`src/rtl/wrr_arb_pkg.sv`:
```
// Shared constants and types for the weighted round-robin burst arbiter.
//   N              : default number of requesters
//   WW             : default width of each weight / beat-credit field
//   IDW            : default width of a requester index
//   DEFAULT_WEIGHT : weight applied at reset, and to any weight field of 0
//   state_t        : arbiter FSM state (IDLE, GRANT)
package wrr_arb_pkg;

    localparam int unsigned N              = 4;
    localparam int unsigned WW             = 4;
    localparam int unsigned IDW            = $clog2(N);
    localparam int unsigned DEFAULT_WEIGHT = 1;

    typedef enum logic {
        IDLE  = 1'b0,
        GRANT = 1'b1
    } state_t;

endpackage : wrr_arb_pkg

```
`src/rtl/rr_priority_pick.sv`:
```
// Rotating-priority picker (purely combinational).
// Scans req from index ptr upward, wrapping modulo N; the first set bit wins.
//   req           [N]   : request vector
//   ptr           [IDW] : index holding highest priority (must be < N)
//   found               : at least one request is set
//   winner        [IDW] : binary index of the winning request
//   winner_onehot [N]   : one-hot form of winner (all zero when !found)
module rr_priority_pick #(
    parameter int unsigned N   = 4,
    parameter int unsigned IDW = $clog2(N)
) (
    input  logic [N-1:0]   req,
    input  logic [IDW-1:0] ptr,
    output logic           found,
    output logic [IDW-1:0] winner,
    output logic [N-1:0]   winner_onehot
);

    logic [N-1:0]   mask;
    logic [2*N-1:0] dreq;

    // Lower copy keeps only requests at or above ptr; upper copy is the
    // unmasked wrap-around. The lowest set bit of the concatenation is the
    // first request found scanning upward from ptr modulo N.
    always_comb begin
        mask = '0;
        for (int unsigned i = 0; i < N; i++) begin
            mask[i] = (i >= {{(32-IDW){1'b0}}, ptr});
        end
        dreq = {req, req & mask};

        found         = 1'b0;
        winner        = '0;
        winner_onehot = '0;
        for (int unsigned i = 0; i < 2*N; i++) begin
            if (!found && dreq[i]) begin
                found         = 1'b1;
                winner        = IDW'(i % N);
                winner_onehot = N'(1) << (i % N);
            end
        end
    end

endmodule : rr_priority_pick

```
`src/rtl/wrr_burst_arbiter.sv`:
```
// Weighted round-robin burst arbiter.
// Grants one shared resource to one of N requesters. The owner keeps the
// grant for up to weight[owner] beats (a beat is a granted cycle with
// req[owner] high), or until it drops req, then priority rotates to
// owner+1. Handover is back-to-back with no idle cycle when others wait.
//   clk        : system clock, rising edge
//   rst        : synchronous active-high reset
//   req        [N]    : per-requester request
//   cfg_weight [N*WW] : weights, field i at [i*WW +: WW]; 0 behaves as 1
//   cfg_load          : pulse, captures cfg_weight at the edge
//   gnt        [N]    : registered one-hot grant, zero when idle
//   gnt_id     [IDW]  : index of current owner, holds last owner when idle
//   busy              : OR of gnt
module wrr_burst_arbiter #(
    parameter int unsigned N   = wrr_arb_pkg::N,
    parameter int unsigned WW  = wrr_arb_pkg::WW,
    parameter int unsigned IDW = $clog2(N)
) (
    input  logic            clk,
    input  logic            rst,
    input  logic [N-1:0]    req,
    input  logic [N*WW-1:0] cfg_weight,
    input  logic            cfg_load,
    output logic [N-1:0]    gnt,
    output logic [IDW-1:0]  gnt_id,
    output logic            busy
);

    import wrr_arb_pkg::*;

    state_t         state, state_n;
    logic [IDW-1:0] owner, owner_n;
    logic [IDW-1:0] ptr, ptr_n;
    logic [IDW-1:0] ptr_after;
    logic [IDW-1:0] pick_ptr;
    logic [WW-1:0]  credit, credit_n;
    logic [WW-1:0]  load_credit;
    logic [WW-1:0]  weight [N];
    logic [N-1:0]   gnt_n;

    logic           found;
    logic [IDW-1:0] winner;
    logic [N-1:0]   winner_onehot;
    logic           beat;
    logic           last_beat;

    assign ptr_after = (owner == IDW'(N-1)) ? '0 : owner + 1'b1;

    // While granted, the picker only matters on release, where the scan
    // starts just past the owner; in IDLE it starts at the stored pointer.
    // One picker serves both cases.
    assign pick_ptr = (state == GRANT) ? ptr_after : ptr;

    rr_priority_pick #(
        .N   (N),
        .IDW (IDW)
    ) u_pick (
        .req           (req),
        .ptr           (pick_ptr),
        .found         (found),
        .winner        (winner),
        .winner_onehot (winner_onehot)
    );

    // Credit loads from the registered weights, so a cfg_load on the same
    // edge still loads the old value.
    assign load_credit = (weight[winner] == '0) ? WW'(DEFAULT_WEIGHT)
                                                : weight[winner];

    assign beat      = req[owner];
    assign last_beat = (credit == WW'(1));

    always_comb begin
        state_n  = state;
        owner_n  = owner;
        ptr_n    = ptr;
        credit_n = credit;
        gnt_n    = gnt;

        unique case (state)
            IDLE: begin
                if (found) begin
                    state_n  = GRANT;
                    owner_n  = winner;
                    credit_n = load_credit;
                    gnt_n    = winner_onehot;
                end
            end

            GRANT: begin
                if (beat && !last_beat) begin
                    credit_n = credit - 1'b1;
                end else begin
                    // Burst exhausted or owner dropped req: rotate and hand
                    // over in the same cycle.
                    ptr_n = ptr_after;
                    if (found) begin
                        owner_n  = winner;
                        credit_n = load_credit;
                        gnt_n    = winner_onehot;
                    end else begin
                        state_n  = IDLE;
                        credit_n = '0;
                        gnt_n    = '0;
                    end
                end
            end

            default: begin
                state_n  = IDLE;
                credit_n = '0;
                gnt_n    = '0;
            end
        endcase
    end

    always_ff @(posedge clk) begin
        if (rst) begin
            state  <= IDLE;
            owner  <= '0;
            ptr    <= '0;
            credit <= '0;
            gnt    <= '0;
            for (int unsigned i = 0; i < N; i++) begin
                weight[i] <= WW'(DEFAULT_WEIGHT);
            end
        end else begin
            state  <= state_n;
            owner  <= owner_n;
            ptr    <= ptr_n;
            credit <= credit_n;
            gnt    <= gnt_n;
            if (cfg_load) begin
                for (int unsigned i = 0; i < N; i++) begin
                    weight[i] <= cfg_weight[i*WW +: WW];
                end
            end
        end
    end

    assign gnt_id = owner;
    assign busy   = |gnt;

endmodule : wrr_burst_arbiter

```
`config.mk`:
```
export PLATFORM = ihp-sg13g2
export DESIGN_NAME = wrr_burst_arbiter
export DESIGN_NICKNAME = d
export VERILOG_FILES = /design/src/rtl/wrr_arb_pkg.sv /design/src/rtl/rr_priority_pick.sv /design/src/rtl/wrr_burst_arbiter.sv
export SDC_FILE = /design/constraint.sdc
export NUM_CORES = 1
export LEC_CHECK = 0
export BUFFER_PORTS_ARGS = -buffer_cell sg13g2_buf_2
export CORE_UTILIZATION = 62
export CTS_CLUSTER_SIZE = 8
export DETAILED_ROUTE_END_ITERATION = 12
export PLACE_DENSITY_LB_ADDON = 0.08
export REMOVE_ABC_BUFFERS = 1
export SKIP_LAST_GASP = 1
export SYNTH_ARGS = -nofsm -noshare
export SYNTH_HDL_FRONTEND = slang
export SYNTH_SLANG_ARGS = --single-unit
```
`constraint.sdc`:
```
create_clock -name clk -period 2.9 [get_ports clk]
set_clock_uncertainty 0.15 [all_clocks]
set_input_delay 0.87 -clock clk [delete_from_list [all_inputs] [get_ports clk]]
set_output_delay 0.87 -clock clk [all_outputs]
set_load 0.02 [all_outputs]
```
==> results of run 1 <==
==> cells by family (layout without fill, tap and decap cells) <==
logic type | after synthesis | count (layout) | synth area share
compound gates | 58 | 58 | 0.177
xor+xnor | 4 | 4 | 0.0172
buf+inv | 22 | 66 | 0.0646
flops | 29 | 29 | 0.422
mux | 6 | 6 | 0.0382
other cells | 1 | 29 | 0.00215
simple gates | 106 | 106 | 0.279
==> worst max-delay path: stages <==
cell and delay [ns]:
buf_2 0.06, buf_1 0.13, and2_1 0.11, a221oi_1 0.18, nand2b_1 0.14, a22oi_1 0.13
a221oi_1 0.23, nand3b_1 0.14, a21oi_1 0.09
==> metal layers <==
| metal | vias to the layer above | share of wire | global-route usage |
|---|---|---|---|
| Metal1 | 919 | - | - |
| Metal4 | 4 | 0.052 | 0.00121 |
| Metal3 | 63 | 0.43 | 0.121 |
| Metal5 | - | 0.0016 | 0 |
| Metal2 | 773 | 0.51 | 0.196 |
==> path summary, 6_finish.rpt <==
check | slack (ns) | cells past startpoint | to
setup / recovery | 0.77 | 9 | credit[1]$_SDFFE_PP0P_
hold / removal | 0.16 | 2 | weight[1][2]$_SDFFCE_PN0P_
setup reg to reg | 1.02 | 9 | credit[1]$_SDFFE_PP0P_
hold reg to reg | 0.16 | 2 | weight[1][2]$_SDFFCE_PN0P_
==> through the flow <==
step	worst slack [ns]	power [W]	std cells	util
floorplan	0.738	0.000775	241	-
finish	0.770	0.00106	298	0.745
global placement	0.596	0.000845	286	0.717
detailed placement	0.581	0.000848	286	0.717
CTS	0.806	0.00106	298	0.745
global route	0.649	0.00111	298	0.745
==> cells in the final DEF, fill, tap and decap left out <==
| cell type | count |
|---|---|
| inv_1 | 12 |
| buf_2 | 29 |
| or2_2 | 2 |
| xor2_1 | 2 |
| xnor2_1 | 2 |
| nand2b_1 | 18 |
| a21o_2 | 1 |
| buf_4 | 9 |
| nand4_1 | 1 |
| nor3_1 | 6 |
| dfrbpq_1 | 29 |
| tiehi | 29 |
| and3_1 | 1 |
| mux2_1 | 5 |
| buf_1 | 16 |
| nor2_1 | 11 |
| a21oi_1 | 26 |
| nor4_1 | 1 |
| nor2b_1 | 10 |
| a21o_1 | 2 |
| nand2_1 | 25 |
| or4_1 | 3 |
| mux4_1 | 1 |
| o21ai_1 | 16 |
| a221oi_1 | 9 |
| and2_1 | 6 |
| nor2_2 | 1 |
| a22oi_1 | 4 |
| nand3b_1 | 3 |
| or3_2 | 1 |
| or2_1 | 7 |
| nand3_1 | 10 |
==> final cells by class <==
type	count	area, µm²	area share
clock inverter	3	16.3	0.00416
multi-input combinational	174	1720	0.439
inverter	9	49.0	0.0125
sequential	29	1420	0.361
clock buffer	9	131	0.0332
tie	29	210	0.0536
timing repair buffer	45	379	0.0965
==> flip-flops by register name, summed over array words and instances, names as in the netlist <==
| signal | flops |
|---|---|
| weight | 16 |
| gnt_id | 2 |
| credit | 4 |
| state | 1 |
| gnt | 4 |
| ptr | 2 |
==> power groups by stage <==
stage	Clock (W)	Sequential [W]	Combinational [W]
3_5_place_dp	0	0.000616	0.000231
6_report	0.000216	0.000611	0.000236
3_3_place_gp	0	0.000616	0.000229
4_1_cts	0.000219	0.000611	0.000233
5_1_grt	0.000238	0.000615	0.000260
2_1_floorplan	0	0.000620	0.000155
==> impl_metrics.py, run 1 <==
metrics = {
    "pwr": {
        "power.internal_w": 0.000809,
        "pwr-share-seq": 0.575,
        "switching_share": 0.238,
        "power_density_nw_per_um2": 270,
        "switching_power_w": 0.000253,
        "leakage_nw": 102,
        "comb_power_share": 0.222,
        "p_clk_frac": 0.203,
        "max-vdd-ir-drop_uv": 1780,
    },
    "clocking": {
        "clkTransAtPathRegs_ns": 0.04,
        "clockBufferDepth": 2,
        "htreeDepth": 3,
        "cts_buffers": 9,
        "root_buffer": "buf_4",
        "numClockSinks": 29,
        "clk_latency_ns": 0.22,
        "postCtsSetupRepairBufs": 0,
        "tritoncts": "built",
        "ctsResizeCount": 0,
        "ctsHoldBuffers": 0,
    },
    "routing": {
        "dr_wl_metal4_um": 325,
        "drtIter0Drc": 125,
        "dr_wl_metal3_um": 2680,
        "drt-metal2-wl_um": 3190,
        "first_pass_iters": 4,
        "avgViaCountPerCell": 5.90,
        "num_vias": 1759,
        "wl_um": 6200,
        "ant_nets": 0,
        "wl_per_cell_um": 20.8,
        "drc": 0,
    },
    "outcome": {
        "status": "complete, no violations",
    },
    "hold_path": {
        "hold_class": "reg2reg",
        "hp-start": "weight[1][2]$_SDFFCE_PN0P_",
    },
    "setup_path": {
        "crit_path_end_kind": "flop",
        "cp_data_required_time_ns": 2.84,
        "critPathMaxFanout": 8,
        "rr_startpoint": "state$_SDFF_PP0_",
        "start_kind": "input pin",
        "critPathKind": "in2reg",
        "arrival_ns": 2.07,
        "crit_start": "req[3]",
    },
    "floorplanning": {
        "initial_utilization": 0.639,
        "taps": 0,
        "dieArea_um2": 11800,
        "die_w_um": 109,
        "die_y_um": 109,
        "coreArea_um2": 5270,
        "io_pins": 30,
        "num_rows": 19,
    },
    "finish": {
        "antenna_cells": 0,
        "nNetsFinal": 320,
        "drive_gt1_frac": 0.144,
        "area_growth_pct": 16.6,
        "design_area_um2": 3930,
        "nFillCells": 255,
    },
    "timing": {
        "timing_max_transition_violations_final": 0,
        "relSlewSlack": 0.861,
        "fmax_mhz": 469,
        "hold_viol": 0,
        "rsz0062_at_grt": "no",
        "worst_hold_slack_ns": 0.156,
        "setup_viol": 0,
        "fin_tns_setup_ns": 0,
        "fanout_violations": 0,
        "period_minus_slack_ns": 2.13,
        "fin_crit_sh": 0.735,
        "tightest_slew_ns": 0.348,
    },
    "placed_design": {
        "post_dp_cell_area_um2": 3780,
        "gp_congestion": 0.500,
        "numPortBuffers": 29,
        "dpl.hpwl_um": 4910,
    },
    "yosys": {
        "ys_top_cells_by_count": "dfrbpq_1, a21oi_1, nand2_1",
        "yosysSeqAreaShare": 0.422,
        "synth_warnings": 1,
        "synth_area_leaders": "dfrbpq_1, a21oi_1, nand2_1",
        "synth_top_area_frac": 0.422,
        "ys_dominant_reg_cell": "dfrbpq_1",
        "yosysUniqueCellTypes": 33,
        "synth_area_per_cell_um2": 14.9,
        "synth.cell_area_um2": 3370,
        "synth_area_leader_cell": "dfrbpq_1",
        "syn-instance-count": 226,
        "synth_seq_cells": 29,
        "synth.most_common_cell": "dfrbpq_1",
    },
    "job": {
        "cap_violations": 0,
    },
    "grt": {
        "gr-usage-all-layers": 0.0769,
        "grt_pass1_wl_um": 10200,
        "grt_max_degree": 9,
        "gr-total-overflow": 0,
        "grt_pass1_vias": 1760,
        "antenna_found_initial": 0,
    },
}
Power figures use the tool's default switching activity.
==> run 2, diff against run 1 <==
--- a/config.mk
+++ b/config.mk
@@ -6,7 +6,7 @@
 export NUM_CORES = 1
 export LEC_CHECK = 0
 export BUFFER_PORTS_ARGS = -buffer_cell sg13g2_buf_2
-export CORE_UTILIZATION = 62
+export CORE_UTILIZATION = 57
 export CTS_CLUSTER_SIZE = 8
 export DETAILED_ROUTE_END_ITERATION = 12
 export PLACE_DENSITY_LB_ADDON = 0.08
==> constraint.sdc (replaced) <==
create_clock -name clk -period 2.18 [get_ports clk]
set_clock_uncertainty 0.15 [all_clocks]
set_input_delay 0.654 -clock clk [delete_from_list [all_inputs] [get_ports clk]]
set_output_delay 0.654 -clock clk [all_outputs]
set_load 0.02 [all_outputs]
==> impl_metrics.py, run 2 (same netlist as run 1, synthesis figures left out) <==
metrics = {
    "setup_path": {
        "cp_data_required_time_ns": 2.11,
        "arrival_ns": 1.80,
        "critPathKind": "in2reg",
        "crit_path_end_kind": "flop",
        "start_kind": "input pin",
        "critPathMaxFanout": 7,
    },
    "timing": {
        "period_minus_slack_ns": 1.87,
        "fanout_violations": 0,
        "fmax_mhz": 534,
        "setup_slack_ns": 0.306,
        "timing_max_transition_violations_final": 0,
        "fin_crit_sh": 0.860,
        "hold_viol": 0,
        "rsz0062_at_grt": "no",
        "relSlewSlack": 0.856,
        "tightest_slew_ns": 0.362,
        "setup_viol": 0,
        "fin_tns_setup_ns": 0,
    },
    "routing": {
        "wl_per_cell_um": 20.3,
        "wl_um": 6080,
        "drtIter0Drc": 177,
        "ant_nets": 0,
        "avgViaCountPerCell": 5.83,
        "num_vias": 1742,
        "first_pass_iters": 4,
        "drc": 0,
    },
    "placed_design": {
        "dpl.hpwl_um": 4890,
        "numPortBuffers": 29,
        "dp_cells": 287,
        "gp_congestion": 0.487,
        "preCtsSetupSlack_ns": 0.109,
    },
    "clocking": {
        "numClockSinks": 29,
        "cts_buffers": 9,
        "postCtsSetupRepairBufs": 0,
        "tritoncts": "built",
        "root_buffer": "buf_4",
        "clkTransAtPathRegs_ns": 0.04,
        "clockBufferDepth": 2,
        "htreeDepth": 3,
        "clk_latency_ns": 0.22,
        "ctsResizeCount": 0,
        "ctsHoldBuffers": 0,
    },
    "grt": {
        "grt_use_metal2": 0.193,
        "grt_pass1_wl_um": 10300,
        "use_metal4": 0,
        "grt_max_degree": 9,
        "grt_pass1_vias": 1752,
        "grt_busiest_layer": "Metal2",
        "gr-usage-all-layers": 0.0745,
        "grtUsagemetal3": 0.115,
        "antenna_found_initial": 0,
        "gr-total-overflow": 0,
    },
    "floorplanning": {
        "coreArea_um2": 5480,
        "taps": 0,
        "die_y_um": 112,
        "num_rows": 19,
        "dieArea_um2": 12500,
        "die_w_um": 112,
        "initial_utilization": 0.615,
        "io_pins": 30,
    },
    "job": {
        "cap_violations": 0,
    },
    "pwr": {
        "comb_power_share": 0.218,
        "power_density_nw_per_um2": 357,
        "leakage_nw": 110,
        "switching_power_w": 0.000329,
        "pwr-share-seq": 0.581,
        "switching_share": 0.234,
        "power.internal_w": 0.00108,
        "p_clk_frac": 0.201,
        "max-vdd-ir-drop_uv": 5210,
    },
    "outcome": {
        "status": "complete, no violations",
    },
    "finish": {
        "mostFrequentLayoutCells": "dfrbpq_1, tiehi, buf_2",
        "max_flop_register": "weight",
        "reg_top3": "weight (16), credit (4), gnt (4)",
        "instances_no_fill": 299,
        "drive_gt1_frac": 0.144,
        "area_growth_pct": 16.9,
        "antenna_cells": 0,
        "nNetsFinal": 321,
        "utilization": 0.718,
        "largest_reg_flops": 16,
    },
    "hold_path": {
        "hold_class": "reg2reg",
    },
}
==> run 2: cell count changes in the layout (fill, tap and decap cells not counted), sizes merged <==
| cell | change |
|---|---|
| buf | +1 |
==> run 2: power groups by stage <==
stage	registers (W)	clock network, W	logic (W)
after floorplan	0.000824	0	0.000206
after global placement	0.000823	0	0.000299
after detailed placement	0.000824	0	0.000303
after CTS	0.000817	0.000288	0.000305
after global routing	0.000824	0.000314	0.000344
final	0.000817	0.000282	0.000307
==> run 2: routing by layer <==
metal   routed length (µm)  up-vias
Metal5                   0        -
Metal1                   -      928
Metal4                 241        0
Metal2                3120      779
Metal3                2710       35
==> run 2: worst max-delay path, stage by stage <==
cell      delay, ns
buf_2          0.08
inv_1          0.08
nor3_1         0.07
o21ai_1        0.31
a221oi_1       0.18
a221oi_1       0.21
a21oi_1        0.10
nor3_1         0.12
==> run 2: path summary, 6_finish.rpt <==
path                                                  from                    endpoint  slack [ns]  cells past startpoint
worst min register to register  weight[1][2]$_SDFFCE_PN0P_  weight[1][2]$_SDFFCE_PN0P_        0.16                      2
worst max register to register            state$_SDFF_PP0_      credit[3]$_SDFFE_PP0P_        0.33                      8
worst min-delay path            weight[1][2]$_SDFFCE_PN0P_  weight[1][2]$_SDFFCE_PN0P_        0.16                      2
worst max-delay path                                req[2]      credit[3]$_SDFFE_PP0P_        0.31                      8
==> run 2: area by class of cell <==
cell class	instances	area [µm²]
timing repair buffer	46	386
tie	29	210
inverter	9	49.0
multi-input combinational	174	1720
clock buffer	9	131
clock inverter	3	16.3
fill	296	1540
sequential	29	1420
==> run 2: metrics by stage <==
stage / total power, W / cell area (µm²) / hold WS, ns
after floorplan: 0.00103 / 3400 / 0.124
after global placement: 0.00112 / 3790 / 0.146
after detailed placement: 0.00113 / 3790 / 0.154
after CTS: 0.00141 / 3940 / 0.165
after global routing: 0.00148 / 3940 / 0.180
final: 0.00141 / 3940 / 0.161
